--- src/rtl/demux_1to2_stream_pkg.sv ---
// Shared mux/demux definitions: default widths, port-select encoding and the
// output slot state type used by the 1:2 stream demultiplexer.
package demux_1to2_stream_pkg;

    localparam int WIDTH_DEF = 8;
    localparam int CNT_W_DEF = 16;

    // Same polarity as the 2:1 mux a/b select.
    localparam logic SEL_A = 1'b1;
    localparam logic SEL_B = 1'b0;

    typedef enum logic {
        SLOT_EMPTY = 1'b0,
        SLOT_FULL  = 1'b1
    } slot_state_e;

    // A slot can take a word if it is empty, or full and draining this cycle.
    function automatic logic slot_can_load(input slot_state_e state, input logic ready);
        return (state == SLOT_EMPTY) || ((state == SLOT_FULL) && ready);
    endfunction

endpackage

--- src/rtl/demux_out_slot.sv ---
// One-entry output slot with data register and completed-transfer counter.
module demux_out_slot
    import demux_1to2_stream_pkg::*;
#(
    parameter int WIDTH = WIDTH_DEF,
    parameter int CNT_W = CNT_W_DEF
) (
    input  logic             clk,
    input  logic             rst,
    input  logic             load_i,
    input  logic [WIDTH-1:0] load_data_i,
    input  logic             ready_i,
    output logic             valid_o,
    output logic [WIDTH-1:0] data_o,
    output logic [CNT_W-1:0] count_o,
    output logic             can_load_o
);

    slot_state_e      state_q, state_d;
    logic [WIDTH-1:0] data_q, data_d;
    logic [CNT_W-1:0] count_q, count_d;
    logic             drain_s;

    // Next-state, data and counter logic; a load in the drain cycle refills without a bubble.
    always_comb begin
        state_d = state_q;
        data_d  = data_q;
        count_d = count_q;
        drain_s = (state_q == SLOT_FULL) && ready_i;

        case (state_q)
            SLOT_EMPTY: begin
                if (load_i) state_d = SLOT_FULL;
                else        state_d = SLOT_EMPTY;
            end
            SLOT_FULL: begin
                if (load_i)       state_d = SLOT_FULL;
                else if (drain_s) state_d = SLOT_EMPTY;
                else              state_d = SLOT_FULL;
            end
            default: state_d = SLOT_EMPTY;
        endcase

        if (load_i) data_d = load_data_i;
        else        data_d = data_q;

        if (drain_s) count_d = count_q + {{(CNT_W-1){1'b0}}, 1'b1};
        else         count_d = count_q;
    end

    // Slot state, data and counter registers.
    always_ff @(posedge clk or posedge rst) begin
        if (rst) begin
            state_q <= SLOT_EMPTY;
            data_q  <= {WIDTH{1'b0}};
            count_q <= {CNT_W{1'b0}};
        end else begin
            state_q <= state_d;
            data_q  <= data_d;
            count_q <= count_d;
        end
    end

    assign valid_o    = (state_q == SLOT_FULL);
    assign data_o     = data_q;
    assign count_o    = count_q;
    assign can_load_o = slot_can_load(state_q, ready_i);

endmodule

--- src/rtl/demux_1to2_stream.sv ---
// 1:2 valid/ready stream demultiplexer: steers each accepted word into the
// output slot of port A or port B according to in_sel.
module demux_1to2_stream
    import demux_1to2_stream_pkg::*;
#(
    parameter int WIDTH = WIDTH_DEF,
    parameter int CNT_W = CNT_W_DEF
) (
    input  logic             clk,
    input  logic             rst,
    input  logic [WIDTH-1:0] in_data,
    input  logic             in_sel,
    input  logic             in_valid,
    output logic             in_ready,
    output logic [WIDTH-1:0] a_data,
    output logic             a_valid,
    input  logic             a_ready,
    output logic [WIDTH-1:0] b_data,
    output logic             b_valid,
    input  logic             b_ready,
    output logic [CNT_W-1:0] a_count,
    output logic [CNT_W-1:0] b_count
);

    logic a_can_load_s;
    logic b_can_load_s;
    logic accept_s;
    logic load_a_s;
    logic load_b_s;

    // Only the selected slot gates acceptance, so a stalled port never blocks the other.
    always_comb begin
        in_ready = 1'b0;
        if (rst)                  in_ready = 1'b0;
        else if (in_sel == SEL_A) in_ready = a_can_load_s;
        else                      in_ready = b_can_load_s;
        accept_s = in_valid && in_ready;
        load_a_s = accept_s && (in_sel == SEL_A);
        load_b_s = accept_s && (in_sel == SEL_B);
    end

    demux_out_slot #(.WIDTH(WIDTH), .CNT_W(CNT_W)) u_slot_a (
        .clk         (clk),
        .rst         (rst),
        .load_i      (load_a_s),
        .load_data_i (in_data),
        .ready_i     (a_ready),
        .valid_o     (a_valid),
        .data_o      (a_data),
        .count_o     (a_count),
        .can_load_o  (a_can_load_s)
    );

    demux_out_slot #(.WIDTH(WIDTH), .CNT_W(CNT_W)) u_slot_b (
        .clk         (clk),
        .rst         (rst),
        .load_i      (load_b_s),
        .load_data_i (in_data),
        .ready_i     (b_ready),
        .valid_o     (b_valid),
        .data_o      (b_data),
        .count_o     (b_count),
        .can_load_o  (b_can_load_s)
    );

endmodule

--- config.mk ---
export PLATFORM = asap7
export DESIGN_NAME = demux_1to2_stream
export DESIGN_NICKNAME = d
export VERILOG_FILES = /design/src/rtl/demux_1to2_stream_pkg.sv /design/src/rtl/demux_out_slot.sv /design/src/rtl/demux_1to2_stream.sv
export SDC_FILE = /design/constraint.sdc
export NUM_CORES = 1
export LEC_CHECK = 0
export CORE_MARGIN = 3
export CORE_UTILIZATION = 45
export CORNER = TC
export CTS_CLUSTER_SIZE = 12
export DETAILED_ROUTE_END_ITERATION = 16
export DONT_BUFFER_PORTS = 1
export SLEW_MARGIN = 10
export SYNTH_ARGS = -nofsm -noshare
export SYNTH_HDL_FRONTEND = slang
export SYNTH_SLANG_ARGS = --single-unit
--- constraint.sdc ---
# times in ps, capacitances in fF
create_clock -name clk -period 575 [get_ports clk]
set_clock_uncertainty 15 [all_clocks]
set_input_delay 57.5 -clock clk [delete_from_list [all_inputs] [get_ports clk]]
set_output_delay 57.5 -clock clk [all_outputs]
set_load 2 [all_outputs]
--- asap7_excerpts/config.mk ---
# From asap7/config.mk (excerpt)
# A value set with ?= is a default, which the design's own settings replace.
export DONT_USE_CELLS          = *x1p*_ASAP7* *xp*_ASAP7*
export DONT_USE_CELLS          += SDF* ICG*
export IO_PLACER_H             ?= M4
export IO_PLACER_V             ?= M5
export PLACE_DENSITY ?= 0.60
export MIN_ROUTING_LAYER       ?= M2
export MIN_CLK_ROUTING_LAYER   ?= M4
export MAX_ROUTING_LAYER       ?= M7
--- asap7_excerpts/tech.lef ---
# From asap7/lef/asap7_tech_1x_201209.lef (excerpt)
LAYER M2
  TYPE ROUTING ;
  DIRECTION HORIZONTAL ;
  WIDTH 0.018 ;
  PITCH 0.045 0.036 ;
END M2
LAYER M3
  TYPE ROUTING ;
  DIRECTION VERTICAL ;
  PITCH 0.036 ;
  WIDTH 0.018 ;
END M3
LAYER M4
  TYPE ROUTING ;
  DIRECTION HORIZONTAL ;
  PITCH 0.048 ;
  WIDTH 0.024 ;
END M4
LAYER M5
  TYPE ROUTING ;
  DIRECTION VERTICAL ;
  PITCH 0.048 ;
  WIDTH 0.024 ;
END M5
LAYER M6
  TYPE ROUTING ;
  DIRECTION HORIZONTAL ;
  PITCH 0.064 ;
  WIDTH 0.032 ;
END M6
LAYER M7
  TYPE ROUTING ;
  DIRECTION VERTICAL ;
  PITCH 0.064 ;
  WIDTH 0.032 ;
  TYPE ROUTING ;
  DIRECTION VERTICAL ;
END M7
# From asap7/lef/asap7sc7p5t_28_R_1x_220121a.lef (excerpt)
SITE asap7sc7p5t
  CLASS CORE ;
  SIZE 0.054 BY 0.270 ;
END asap7sc7p5t
--- asap7_excerpts/setRC.tcl ---
# From asap7/setRC.tcl (excerpt)
# kohm/um and fF/um, for estimates until the routed wires are extracted.
set_layer_rc -layer M2 -resistance 4.62311E-02 -capacitance 1.84542E-01
set_layer_rc -layer M3 -resistance 3.63251E-02 -capacitance 1.53955E-01
set_layer_rc -layer M4 -resistance 2.03083E-02 -capacitance 1.89434E-01
set_layer_rc -layer M5 -resistance 1.93005E-02 -capacitance 1.71593E-01
set_layer_rc -layer M6 -resistance 1.18619E-02 -capacitance 1.76146E-01
set_layer_rc -layer M7 -resistance 1.25311E-02 -capacitance 1.47030E-01
set_wire_rc -signal -resistance 3.23151E-02 -capacitance 1.73323E-01
set_wire_rc -clock -resistance 5.13971E-02 -capacitance 1.44549E-01
--- asap7_excerpts/cells.lib ---
/* Excerpt of the cell library that the flow read, with its values unchanged. It holds, for a
   selection of cell families, the type with the most instances after synthesis of the first run.
   Some cells of the worst setup path after layout of the first run are included. Some of that
   path's arcs have their delay table, with only the index points near the path's slews and loads.
   Of an arc's conditions, only those that set its delay on the path are kept. All files have the
   units and conditions of the first. Other cells, attributes and tables are omitted. */
/* asap7/lib/NLDM/asap7sc7p5t_INVBUF_RVT_TT_nldm_220122.lib.gz */
library (asap7sc7p5t_INVBUF_RVT_TT_nldm_211120) {
  delay_model : table_lookup;
  capacitive_load_unit (1,ff);
  leakage_power_unit : "1pW";
  time_unit : "1ps";
  voltage_unit : "1V";
  input_threshold_pct_fall : 50;
  input_threshold_pct_rise : 50;
  nom_temperature : 25;
  nom_voltage : 0.7;
  output_threshold_pct_fall : 50;
  output_threshold_pct_rise : 50;
  slew_lower_threshold_pct_fall : 10;
  slew_lower_threshold_pct_rise : 10;
  slew_upper_threshold_pct_fall : 90;
  slew_upper_threshold_pct_rise : 90;
  operating_conditions (PVT_0P7V_25C) {
    process : 1;
    temperature : 25;
    voltage : 0.7;
  }
  cell (INVx1_ASAP7_75t_R) {
    area : 0.04374;
    leakage_power () {
      value : 51.1588;
    }
    pin (Y) {
      direction : output;
      function : "!A";
      max_capacitance : 46.08;
    }
    pin (A) {
      direction : input;
      capacitance : 0.619928;
      rise_capacitance : 0.619928;
      fall_capacitance : 0.619647;
    }
  }
}
/* asap7/lib/NLDM/asap7sc7p5t_OA_RVT_TT_nldm_211120.lib.gz */
library (asap7sc7p5t_OA_RVT_TT_nldm_211120) {
  lu_table_template (delay_template_7x7_x1) {
    variable_1 : input_net_transition;
    variable_2 : total_output_net_capacitance;
  }
  cell (OA21x2_ASAP7_75t_R) {
    area : 0.10206;
    leakage_power () {
      value : 177.822;
    }
    pin (Y) {
      direction : output;
      function : "(A1 * B) + (A2 * B)";
      max_capacitance : 92.16;
      timing () {
        related_pin : "B";
        timing_sense : positive_unate;
        timing_type : combinational;
        when : "(A1 * !A2)";
        cell_rise (delay_template_7x7_x1) {
          index_1 ("20, 40");
          index_2 ("1.44, 2.88, 5.76");
          values ( \
            "25.2324, 28.9025, 35.2839", \
            "29.2952, 33.0099, 39.4472" \
          );
        }
      }
    }
    pin (A1) {
      direction : input;
      capacitance : 0.554684;
      rise_capacitance : 0.547145;
      fall_capacitance : 0.554684;
    }
    pin (A2) {
      direction : input;
      capacitance : 0.584891;
      rise_capacitance : 0.583924;
      fall_capacitance : 0.584891;
    }
    pin (B) {
      direction : input;
      capacitance : 0.572654;
      rise_capacitance : 0.572654;
      fall_capacitance : 0.565111;
    }
  }
}
/* asap7/lib/NLDM/asap7sc7p5t_SEQ_RVT_TT_nldm_220123.lib */
library (asap7sc7p5t_SEQ_RVT_TT_nldm_220123) {
  lu_table_template (delay_template_7x7) {
    variable_1 : input_net_transition;
    variable_2 : total_output_net_capacitance;
  }
  cell (DFFASRHQNx1_ASAP7_75t_R) {
    area : 0.37908;
    leakage_power () {
      value : 288.555;
    }
    pin (QN) {
      direction : output;
      function : "IQN";
      max_capacitance : 46.08;
      timing () {
        related_pin : "CLK";
        timing_sense : non_unate;
        timing_type : rising_edge;
        cell_rise (delay_template_7x7) {
          index_1 ("40, 80");
          index_2 ("2.88, 5.76, 11.52");
          values ( \
            "75.668, 89.7751, 114.05", \
            "83.5705, 97.6775, 121.97" \
          );
        }
      }
    }
    pin (CLK) {
      direction : input;
      capacitance : 0.462899;
      rise_capacitance : 0.462899;
      fall_capacitance : 0.461096;
    }
    pin (D) {
      direction : input;
      capacitance : 0.561679;
      rise_capacitance : 0.561679;
      fall_capacitance : 0.558755;
    }
    pin (RESETN) {
      direction : input;
      capacitance : 0.73979;
      rise_capacitance : 0.73979;
      fall_capacitance : 0.737324;
    }
    pin (SETN) {
      direction : input;
      capacitance : 1.07945;
      rise_capacitance : 1.07724;
      fall_capacitance : 1.07945;
    }
    ff (IQN,IQNN) {
      clear : "!SETN";
      clocked_on : "CLK";
      next_state : "!D";
      preset : "!RESETN";
    }
  }
}
/* asap7/lib/NLDM/asap7sc7p5t_SIMPLE_RVT_TT_nldm_211120.lib.gz */
library (asap7sc7p5t_SIMPLE_RVT_TT_nldm_211120) {
  lu_table_template (delay_template_7x7_x1) {
    variable_1 : input_net_transition;
    variable_2 : total_output_net_capacitance;
  }
  cell (NAND2x1_ASAP7_75t_R) {
    area : 0.08748;
    pin (Y) {
      direction : output;
      function : "(!A) + (!B)";
      max_capacitance : 46.08;
      timing () {
        related_pin : "B";
        timing_sense : negative_unate;
        timing_type : combinational;
        cell_rise (delay_template_7x7_x1) {
          index_1 ("40, 80, 160, 320");
          index_2 ("0.72, 1.44, 2.88");
          values ( \
            "17.7759, 22.5123, 29.8862", \
            "24.1527, 30.6965, 40.686", \
            "33.4962, 42.2914, 56.0224", \
            "47.5216, 58.9688, 78.0247" \
          );
        }
      }
    }
    pin (A) {
      direction : input;
      capacitance : 0.990183;
      rise_capacitance : 0.990183;
      fall_capacitance : 0.953971;
    }
    pin (B) {
      direction : input;
      capacitance : 0.990331;
      rise_capacitance : 0.988843;
      fall_capacitance : 0.990331;
    }
  }
  cell (NOR2x1_ASAP7_75t_R) {
    area : 0.08748;
    pin (Y) {
      direction : output;
      function : "(!A * !B)";
      max_capacitance : 46.08;
      timing () {
        related_pin : "A";
        timing_sense : negative_unate;
        timing_type : combinational;
        cell_fall (delay_template_7x7_x1) {
          index_1 ("20, 40, 80");
          index_2 ("0.72, 1.44, 2.88");
          values ( \
            "13.661, 16.4268, 21.2972", \
            "18.1092, 21.9899, 28.065", \
            "24.4864, 29.4085, 37.7984" \
          );
        }
      }
    }
    pin (A) {
      direction : input;
      capacitance : 1.00136;
      rise_capacitance : 0.963743;
      fall_capacitance : 1.00136;
    }
    pin (B) {
      direction : input;
      capacitance : 1.01718;
      rise_capacitance : 1.01718;
      fall_capacitance : 1.01471;
    }
  }
  cell (OR4x1_ASAP7_75t_R) {
    area : 0.10206;
    pin (Y) {
      direction : output;
      function : "(A) + (B) + (C) + (D)";
      max_capacitance : 46.08;
      timing () {
        related_pin : "D";
        timing_sense : positive_unate;
        timing_type : combinational;
        cell_fall (delay_template_7x7_x1) {
          index_1 ("20, 40, 80");
          index_2 ("5.76, 11.52, 23.04, 46.08");
          values ( \
            "61.2706, 80.98, 118.685, 193.412", \
            "64.6341, 84.3385, 122.039, 196.768", \
            "70.0989, 89.9795, 127.712, 202.461" \
          );
        }
      }
    }
    pin (A) {
      direction : input;
      capacitance : 0.596175;
      rise_capacitance : 0.596175;
      fall_capacitance : 0.592498;
    }
    pin (B) {
      direction : input;
      capacitance : 0.551855;
      rise_capacitance : 0.541074;
      fall_capacitance : 0.551855;
    }
    pin (C) {
      direction : input;
      capacitance : 0.547777;
      rise_capacitance : 0.537029;
      fall_capacitance : 0.547777;
    }
    pin (D) {
      direction : input;
      capacitance : 0.567232;
      rise_capacitance : 0.554792;
      fall_capacitance : 0.567232;
    }
  }
  cell (XNOR2x2_ASAP7_75t_R) {
    area : 0.16038;
    leakage_power () {
      value : 236.537;
    }
    pin (Y) {
      direction : output;
      function : "(A * B) + (!A * !B)";
      max_capacitance : 92.16;
    }
    pin (A) {
      direction : input;
      capacitance : 0.972655;
      rise_capacitance : 0.968393;
      fall_capacitance : 0.972655;
    }
    pin (B) {
      direction : input;
      capacitance : 0.940348;
      rise_capacitance : 0.940348;
      fall_capacitance : 0.83577;
    }
  }
}
# [Cells and area after synthesis of the first run, for the excerpt's cell types]
[synth_cells_by_type] lib_cell="INVx1" count=55 area_um2=2.406
[synth_cells_by_type] lib_cell="DFFASRHQNx1" count=50 area_um2=18.954
[synth_cells_by_type] lib_cell="XNOR2x2" count=21 area_um2=3.368
[synth_cells_by_type] lib_cell="OA21x2" count=17 area_um2=1.735
[synth_cells_by_type] lib_cell="NAND2x1" count=16 area_um2=1.400
[synth_cells_by_type] lib_cell="OR4x1" count=13 area_um2=1.327
[synth_cells_by_type] lib_cell="NOR2x1" count=2 area_um2=0.175
[synth_cells_by_type] lib_cell="types not in the excerpt (13)" count=54 area_um2=5.453
[synth_cells_by_type] lib_cell="all cells" count=228 area_um2=34.817

# [Worst setup path after layout of the first run, arc by arc]
# Loads are pin plus wire capacitance. Wire resistance can move a delay away from a plain table lookup.
[layout_path_start] kind="flip-flop to flip-flop" launch_clock_arrival_ps=56.1
[layout_arcs] lib_cell="DFFASRHQNx1" pins="CLK->QN" edge_in_out="rise->rise" input_wire_delay_ps=0.0 in_slew_ps=41.3 output_load_fF=4.60 cell_delay_ps=84.2 out_arrival_ps=140.3
[layout_arcs] lib_cell="NOR2x1" pins="A->Y" edge_in_out="rise->fall" input_wire_delay_ps=0.2 in_slew_ps=55.9 output_load_fF=1.70 cell_delay_ps=26.2 out_arrival_ps=166.7
[layout_arcs] lib_cell="OR4x1" pins="D->Y" edge_in_out="fall->fall" input_wire_delay_ps=0.2 in_slew_ps=26.9 output_load_fF=15.23 cell_delay_ps=92.0 out_arrival_ps=258.9
[layout_arcs] lib_cell="NAND2x1" pins="B->Y" edge_in_out="fall->rise" input_wire_delay_ps=4.5 in_slew_ps=118.4 output_load_fF=0.76 cell_delay_ps=29.1 out_arrival_ps=292.4
[layout_arcs] lib_cell="OA21x2" pins="B->Y" edge_in_out="rise->rise" input_wire_delay_ps=0.1 in_slew_ps=31.1 output_load_fF=0.59 cell_delay_ps=25.3 out_arrival_ps=317.8
[layout_arcs] lib_cell="BUFx2" pins="A->Y" edge_in_out="rise->rise" input_wire_delay_ps=0.0 in_slew_ps=12.8 output_load_fF=0.92 cell_delay_ps=18.7 out_arrival_ps=336.5
[layout_path_end] t_arrival_ps=336.6 t_required_ps=601.2 path_slack_ps=264.6

==> metrics, run 1 <==
Bufs on Longest Clock Path=2; VDD IR max=1.212 mV; Die H=14.80 µm; final hold violations=0; routability cong.=0.5162; CTS sink cnt=50; #FFs+latches synth=50; Max FO, Critical Path=16; post-synth cell types=20; core footprint=73.22 µm²; Vias/cell=5.892; DRT iter0 DRCs=65; clock root buffer=BUFx2; GRT Resource Usage Total=4.194%; WP data arrival=337 ps; Worst Hold End=u_slot_a.valid_o; Syn Area/Cell=0.1527 µm²; Cell Count, Final, Fillers Out=371; Final nets=322; DP Cell Count=332; Pre-Repair DR Iteration Count=2; critical path class=flip-flop to flip-flop; antenna diode count=0; Wirelength per Cell=1.995 µm; worst hold-check path type=input port to flip-flop; PwrDens=between 6000 and 7000 mW/mm²; unrepaired setup endpoints after global routing=false; CP required=601 ps; post-route ant nets=0; Vias=2186; die area=218.9 µm²; Syn-to-layout area delta=17.84%; DP Area=38.19 µm²; ratio of cells with drive above 1 in the final layout=a little under 30%; Hold Startpoint=a_ready; Critical Path Source Type=flip-flop; Ports=65; Synth Warn #=1; vias in the first global route=2088; FF-to-FF End=u_slot_b.data_o[5]; number of H-tree levels=2; initial core utilization=47.55%; Final min period=310.4 ps; Rows=31; Residual DRC=0; Critical R2R Launch=u_slot_b.valid_o; Final period util=53.98%; Clock Latency Late Sink=~57 ps; FMAX=3222 MHz; max_slew headroom=32.36%; first-pass GRT wire length=1.137 mm; worst reg2reg setup slack=265 ps; measured slew at the worst slew-check pin=216.5 ps; post-CTS resize count=0; status=complete, no violations; Final setup viols=0; Max Cap Viol=0; Leak=23.23 nW; sequential area share after synthesis=54.44%; CP cell instances=NOR2x1 -> OR4x1 -> NAND2x1 -> OA21x2 -> BUFx2; TritonCTS Buffers=5; postcts setup bufs=0; synthesized area=34.82 µm²; power consumption=0.0002702 W; post-layout instance area=roughly 41 µm²; Post-DP HPWL=572.9 µm; Slew Viols, Final=0; Buf+Inv Stages, Crit Path=1; Min Hold Slack=14.06 ps; Die W=14.80 µm; gr ovfl total=0; # hold bufs at CTS=30; Top delay family on crit path=simple AND/OR/NAND/NOR gates; WL final=740 µm; largest net degree at the start of global routing=53; CTS tree=built; worst reg2reg path depth=5; Synth Instances=228; worst hold stages=3; Worst setup EP type=flip-flop; Setup TNS=0 ps; CP peak stage delay=~90 ps; IO Port Bufs=0; Slowest cell on crit path=OR4x1; Clock transition at path regs=41 ps
[layer usage]
metal / global-route usage [%] / vias up / wire (µm)
M2: 7.713 / 1204 / 241
M3: 7.844 / 133 / 331
M4: 3.656 / 39 / 122
M5: 1.486 / 0 / 45
M6: 0 / 0 / 0
M1: - / 810 / -
M7: 0 / - / 0
[cell usage in the layout (no fill, tap or decap), types with 6 or more instances in the layout]
cell	netlist	routed
NAND2x1	16	16
OR3x1	14	14
TIEHIx1	1	50
BUFx2	5	38
OR2x2	6	6
INVx1	55	54
DFFASRHQNx1	50	50
OR4x1	13	13
AND2x2	7	7
OA21x2	17	17
XNOR2x2	21	21
[cell families (layout without fill, tap and decap cells)]
kind of cell | count (synthesis) | in the layout | share of synthesized area (%)
buffers and inverters | 62 | 94 | 8.626
and+or+nand+nor | 63 | 63 | 16.79
xor gates and xnor gates | 25 | 25 | 11.68
AOI/OAI and AO/OA | 27 | 27 | 8.333
DFF | 50 | 50 | 54.44
other | 1 | 50 | 0.1256
[how the worst max path moves through the flow]
| stage | from | endpoint | slack (ps) | depth (start not counted) |
|---|---|---|---|---|
| 2_1_floorplan | rst | u_slot_a.valid_o | 270 | 2 |
| 3_3_place_gp | u_slot_a.count_o[4] | u_slot_a.count_o[12] | 279 | 4 |
| 3_5_place_dp | u_slot_a.count_o[4] | u_slot_a.count_o[12] | 276 | 4 |
| 4_1_cts | u_slot_b.valid_o | u_slot_b.data_o[4] | 266 | 5 |
| 5_1_grt | u_slot_b.valid_o | u_slot_b.data_o[5] | 254 | 5 |
| 6_report | u_slot_b.valid_o | u_slot_b.data_o[5] | 265 | 5 |
[cells in the mapped netlist]
| library cell | number | area [µm²] |
|---|---|---|
| AOI211x1 | 1 | 0.1750 |
| BUFx3 | 1 | 0.08748 |
| AO32x1 | 2 | 0.2333 |
| OR2x2 | 6 | 0.5249 |
| AND2x2 | 7 | 0.6124 |
| AO21x1 | 2 | 0.1750 |
| NAND2x1 | 16 | 1.400 |
| XNOR2x1 | 4 | 0.6998 |
| OR4x1 | 13 | 1.327 |
| XNOR2x2 | 21 | 3.368 |
| OR3x1 | 14 | 1.225 |
| BUFx2 | 5 | 0.3645 |
| TIEHIx1 | 1 | 0.04374 |
| BUFx6f | 1 | 0.1458 |
| OA21x2 | 17 | 1.735 |
| OAI21x1 | 5 | 0.5832 |
| INVx1 | 55 | 2.406 |
| NOR2x1 | 2 | 0.1750 |
| OR5x1 | 5 | 0.5832 |
| DFFASRHQNx1 | 50 | 18.95 |
[sequential cells by signal (all words and copies together), names as in the netlist]
signal	flops
u_slot_a.data_o	8
u_slot_a.valid_o	1
u_slot_a.count_o	16
u_slot_b.count_o	16
u_slot_b.valid_o	1
u_slot_b.data_o	8
[power breakdown]
part	leakage [nW]	switching, W	internal [W]
combinational	13.5	0.0000484	0.0000389
sequential	9.16	0.0000192	0.000120
clock	0.554	0.0000312	0.0000130
total	23.2	0.0000987	0.000171
[through the flow]
step	worst slack, ps	util (%)
floorplan	270.2	-
global placement	279.0	52.15
detailed placement	276.4	52.15
CTS	266.2	55.93
global route	253.6	56.03
finish	264.6	56.03
[tightest hold or removal path: cells and delay by family]
family / cells / cell delay (ps)
buffers and inverters: 2 / 28
AOI/OAI and AO/OA: 1 / 22
[cell type report]
class                      count  area, µm²
fill                         419      32.19
sequential                    50      18.95
multi-input combinational    115      12.82
inverter                      55      2.420
timing repair buffer          31      2.260
tie                           50      2.187
tap                           62      1.808
clock buffer                   7     0.5103
clock inverter                 1    0.07290
(Power assumes the default switching activity.)
==> inputs of run 2 (changes only) <==
- ABC_AREA: not set -> 1
- clock period: 575 -> 290 ps (I/O delays scaled with it)
==> metrics, run 2 <==
antenna diode count=0; worst hold stages=4; number of H-tree levels=2; Syn-to-layout area delta=21.70%; DP Area=42.87 µm²; Vias=2431; gr ovfl total=0; Clock Latency Late Sink=57 ps; Synth Instances=267; Slowest cell on crit path=DFFASRHQNx1; post-layout instance area=47.43 µm²; worst hold-check path type=input port to flip-flop; Ports=65; Bufs on Longest Clock Path=2; WL final=slightly above 800 µm; routability cong.=0.5306; Wirelength per Cell=1.843 µm; Setup TNS=0 ps; max_slew headroom=32.13%; Critical Path Source Type=flip-flop; Top FF cell, synth=DFFASRHQNx1; CP peak stage delay=87 ps; worst reg2reg path depth=6; Die W=15.31 µm; VDD IR max=2.774 mV; CTS tree=built; ys async rst share=100.0%; commonest non-fill, non-tap cell in the layout=BUFx2; Max Cap Viol=0; first-pass GRT wire length=1.239 mm; Die H=15.31 µm; sequential area share after synthesis=48.63%; Synth area leader=DFFASRHQNx1; Post-DP HPWL=622.7 µm; Clock transition at path regs=47 ps; #FFs+latches synth=50; Syn Area/Cell=0.1460 µm²; most frequent cell after synthesis=INVx1; list of most frequent post-synthesis cells=INVx1, DFFASRHQNx1, NOR2x1, NAND2x1, XOR2x2; TritonCTS Buffers=5; Final period util=96.00%; FF-to-FF End=u_slot_b.data_o[7]; Leak=31.04 nW; Residual DRC=0; post-route ant nets=0; WP data arrival=302 ps; die area=234.3 µm²; ratio of cells with drive above 1 in the final layout=31.02%; post-synth cell types=25; Final setup viols=0; status=complete, no violations; Final min period=278.4 ps; Final nets=387; Slew Viols, Final=0; Filler cells=482; PwrDens=between 10000 and 15000 mW/mm²; Critical R2R Launch=u_slot_a.valid_o; core footprint=82.27 µm²; measured slew at the worst slew-check pin=217.2 ps; CP cell instances=NOR2x1 -> NAND2x1 -> NAND3x1 -> NOR2x2 -> BUFx2 -> OAI21x1; critical path class=flip-flop to flip-flop; CTS sink cnt=50; Yosys top cell area share=48.63%; vias in the first global route=~2300; IO Port Bufs=0; synthesized area=38.97 µm²; postcts setup bufs=0; GRT Resource Usage Total=under 10%; Worst Hold End=u_slot_a.data_o[5]; worst reg2reg setup slack=around 12 ps; Vias/cell=about 5.5; Worst setup EP type=flip-flop; CP required=approximately 310 ps; initial core utilization=a little under half; unrepaired setup endpoints after global routing=false; Hold Startpoint=in_data[5]; Rows=33; final hold violations=0; commonest non-fill, non-tap cells in the layout=BUFx2, INVx1, DFFASRHQNx1, TIEHIx1, NOR2x1; largest cells by area after synthesis=DFFASRHQNx1, XOR2x2, NOR2x1; Pre-Repair DR Iteration Count=4; DRT iter0 DRCs=around 80; largest net degree at the start of global routing=51; Synth Warn #=1; FMAX=between 3000 and 4000 MHz; clock root buffer=BUFx2; Max FO, Critical Path=8
==> run 2: critical path: cells and delay by family, from the launching register on <==
kind	cells	cell delay, ps
and+or+nand+nor	4	93
AOI/OAI and AO/OA	1	18
buffers and inverters	1	43
DFF	1	87
==> run 2: timing repair <==
item	in CTS	in global routing
gates resized for setup	0	0
hold buffers	48	3
hold endpoints to repair	79	3
endpoints found under the setup margin	0	0
==> run 2: cell type report <==
cell class              instances  area (µm²)  share of cell area (%)
well taps                      66       1.925                   4.058
clock buffers                   7      0.7727                   1.629
multi-input cells             154       16.88                   35.60
tie cells                      50       2.187                   4.611
inverters                      59       2.741                   5.779
repair buffers                 53       3.893                   8.208
flip-flops and latches         50       18.95                   39.96
clock inverters                 1     0.07290                  0.1537
==> run 2: worst max-delay path by stage <==
| stage | end | from | slack [ps] |
|---|---|---|---|
| 2_1_floorplan | u_slot_a.count_o[11] | u_slot_a.valid_o | 39 |
| 3_3_place_gp | u_slot_a.count_o[11] | u_slot_a.valid_o | 28 |
| 3_5_place_dp | u_slot_a.count_o[11] | u_slot_a.valid_o | 22 |
| 4_1_cts | u_slot_b.data_o[4] | u_slot_a.valid_o | 15 |
| 5_1_grt | u_slot_b.data_o[7] | u_slot_a.valid_o | 0.5 |
| 6_report | u_slot_b.data_o[7] | u_slot_a.valid_o | 12 |
==> run 2: power breakdown <==
group / internal [W] / switching (W)
clock network: 0.0000480 / 0.0000647
registers: 0.000209 / 0.0000364
logic: 0.0000713 / 0.000102
total: 0.000328 / 0.000203
==> run 2: cells by family after synthesis <==
kind of cell / count (synthesis) / share of synthesized area (%)
AO/OA/AOI/OAI: 29 / 7.782
AND/OR/NAND/NOR: 103 / 26.41
other: 1 / 0.1122
XOR/XNOR: 22 / 9.128
flip-flops: 50 / 48.63
buffers and inverters: 62 / 7.931
==> run 2: per-layer routing <==
layer  track usage, %  up-vias  routed length [µm]
M3              7.987      131                 367
M5              1.344        0                  41
M7                  0        -                   0
M4              3.714       34                 132
M1                  -      947                   -
M6                  0        0                   0
M2              8.035     1319                 271
==> run 2: through the flow <==
stage,setup WS (ps),cells,hold WS [ps],total power (W),utilization [%]
2_1_floorplan,38.82,316,10.77,0.0003957,-
3_3_place_gp,27.93,381,12.01,0.0004138,52.10
3_5_place_dp,22.33,381,12.22,0.0004150,52.10
4_1_cts,14.59,437,0.2395,0.0005392,57.38
5_1_grt,0.4742,440,0.08622,0.0005578,57.65
6_report,11.61,440,2.811,0.0005318,57.65
==> inputs of run 3 (changes only) <==
- CORE_ASPECT_RATIO: not set -> 1.75
- clock period: 290 -> 340 ps (I/O delays scaled with it)
==> metrics, run 3 (same netlist as run 2, synthesis figures left out) <==
antenna diode count=0; WP data arrival=323 ps; Pre-Repair DR Iteration Count=4; Ports=between 60 and 70; Max Cap Viol=0; Filler cells=roughly 460; Slew Viols, Final=0; post-route ant nets=0; Bufs on Longest Clock Path=2; Die W=13.03 µm; final hold violations=0; power consumption=between 0.0004 and 0.0005 W; Vias/cell=between 5 and 6; initial core utilization=47.09%; WL final=797 µm; clock root buffer=BUFx4; worst hold-check path type=input port to flip-flop; TritonCTS Buffers=5; Die H=~18 µm; FF-to-FF End=u_slot_b.data_o[0]; M3 WL=395 µm; Final setup viols=0; largest net degree at the start of global routing=slightly above 50; worst hold stages=3; FMAX=3375 MHz; critical path class=flip-flop to flip-flop; CP required=367 ps; commonest non-fill, non-tap cells in the layout=INVx1, BUFx2, DFFASRHQNx1, TIEHIx1, NOR2x1; M4 WL=approximately 140 µm; unrepaired setup endpoints after global routing=false; Setup TNS=0 ps; DRT iter0 DRCs=84; CTS tree=built; number of H-tree levels=2; Vias=2397; Critical R2R Launch=u_slot_a.valid_o; post-CTS resize count=0; VDD IR max=~2.2 mV; Max FO, Critical Path=17; Rows=44; PwrDens=9344 mW/mm²; max_slew headroom=33.04%; Leak=between 30 and 40 nW; Syn-to-layout area delta=21.85%; Critical Path Source Type=flip-flop; Worst Hold End=u_slot_a.valid_o; Hold Startpoint=rst; status=complete, no violations; Final min period=296.3 ps; worst reg2reg path depth=8; CTS sink cnt=50; GRT Resource Usage Total=4.220%; Final period util=87.14%; Residual DRC=0; commonest non-fill, non-tap cell in the layout=INVx1; Final nets=382; Clock Latency Late Sink=58 ps; IO Port Bufs=0; core footprint=82.76 µm²; Post-DP HPWL=635 µm; fin util=57.38%; routability cong.=0.5287; DR top layer=M5; ratio of cells with drive above 1 in the final layout=29.89%; vias in the first global route=roughly 2400; Wirelength per Cell=1.748 µm; postcts setup bufs=0; Worst setup EP type=flip-flop; gr ovfl total=0; WL M2=roughly 240 µm; Clock transition at path regs=25 ps; first-pass GRT wire length=1.263 mm; measured slew at the worst slew-check pin=214.3 ps; worst reg2reg setup slack=44 ps; die area=roughly 240 µm²
[run 3: worst max path at each step]
stage                           from              endpoint  slack [ps]  depth (start not counted)
global placement    u_slot_a.valid_o  u_slot_a.count_o[11]          76                          8
global route        u_slot_a.valid_o    u_slot_b.data_o[1]          33                          8
floorplan           u_slot_a.valid_o  u_slot_a.count_o[11]          89                          8
CTS                 u_slot_a.valid_o    u_slot_b.data_o[0]          46                          8
finish              u_slot_a.valid_o    u_slot_b.data_o[0]          44                          8
detailed placement  u_slot_a.valid_o  u_slot_a.count_o[13]          73                          7
[run 3: worst max-delay path, cell delays in order, from the launching register on]
cell and delay, ps:
DFFASRHQNx1 81, NOR2x1 27, NAND2x1 21, NAND3x1 17, NOR2x2 47, NAND2x1 15, BUFx2 24, OAI21x1 7
BUFx2 22
[run 3: layout make-up]
type	instances	area (µm²)	share of cell area, %
clock buffers	7	0.6561	1.382
inverters	59	2.741	5.772
multi-input cells	154	16.88	35.55
flip-flops and latches	50	18.95	39.91
well taps	88	2.566	5.404
tie cells	50	2.187	4.605
repair buffers	48	3.499	7.369
[run 3: what timing repair did]
action,4_1_cts,5_1_grt
hold endpoints to repair,73,0
setup endpoints to repair,0,0
hold buffers,48,0
[run 3: metrics by stage]
| step | cells | setup slack, ps | instance area [µm²] | hold WS, ps |
|---|---|---|---|---|
| global route | 456 | 33.21 | 47.49 | 7.555 |
| finish | 456 | 43.74 | 47.49 | 7.903 |
| global placement | 401 | 75.55 | 43.33 | 16.87 |
| floorplan | 316 | 88.82 | 41.12 | 15.77 |
| detailed placement | 401 | 72.65 | 43.33 | 16.74 |
| CTS | 456 | 46.03 | 47.49 | 3.461 |
[run 3: metal layers]
metal,up-vias,GRT usage [%]
M1,936,-
M2,1318,7.069
M3,112,8.622
M4,31,3.783
M5,0,1.230
M6,0,0
M7,-,0
[run 3: power breakdown]
group,switching [W],internal (W),total (W),leakage (nW)
sequential,0.0000327,0.000179,0.000212,8.28
clock,0.0000513,0.0000326,0.0000839,0.733
combinational,0.0000862,0.0000614,0.000148,21.1
total,0.000170,0.000273,0.000444,30.1
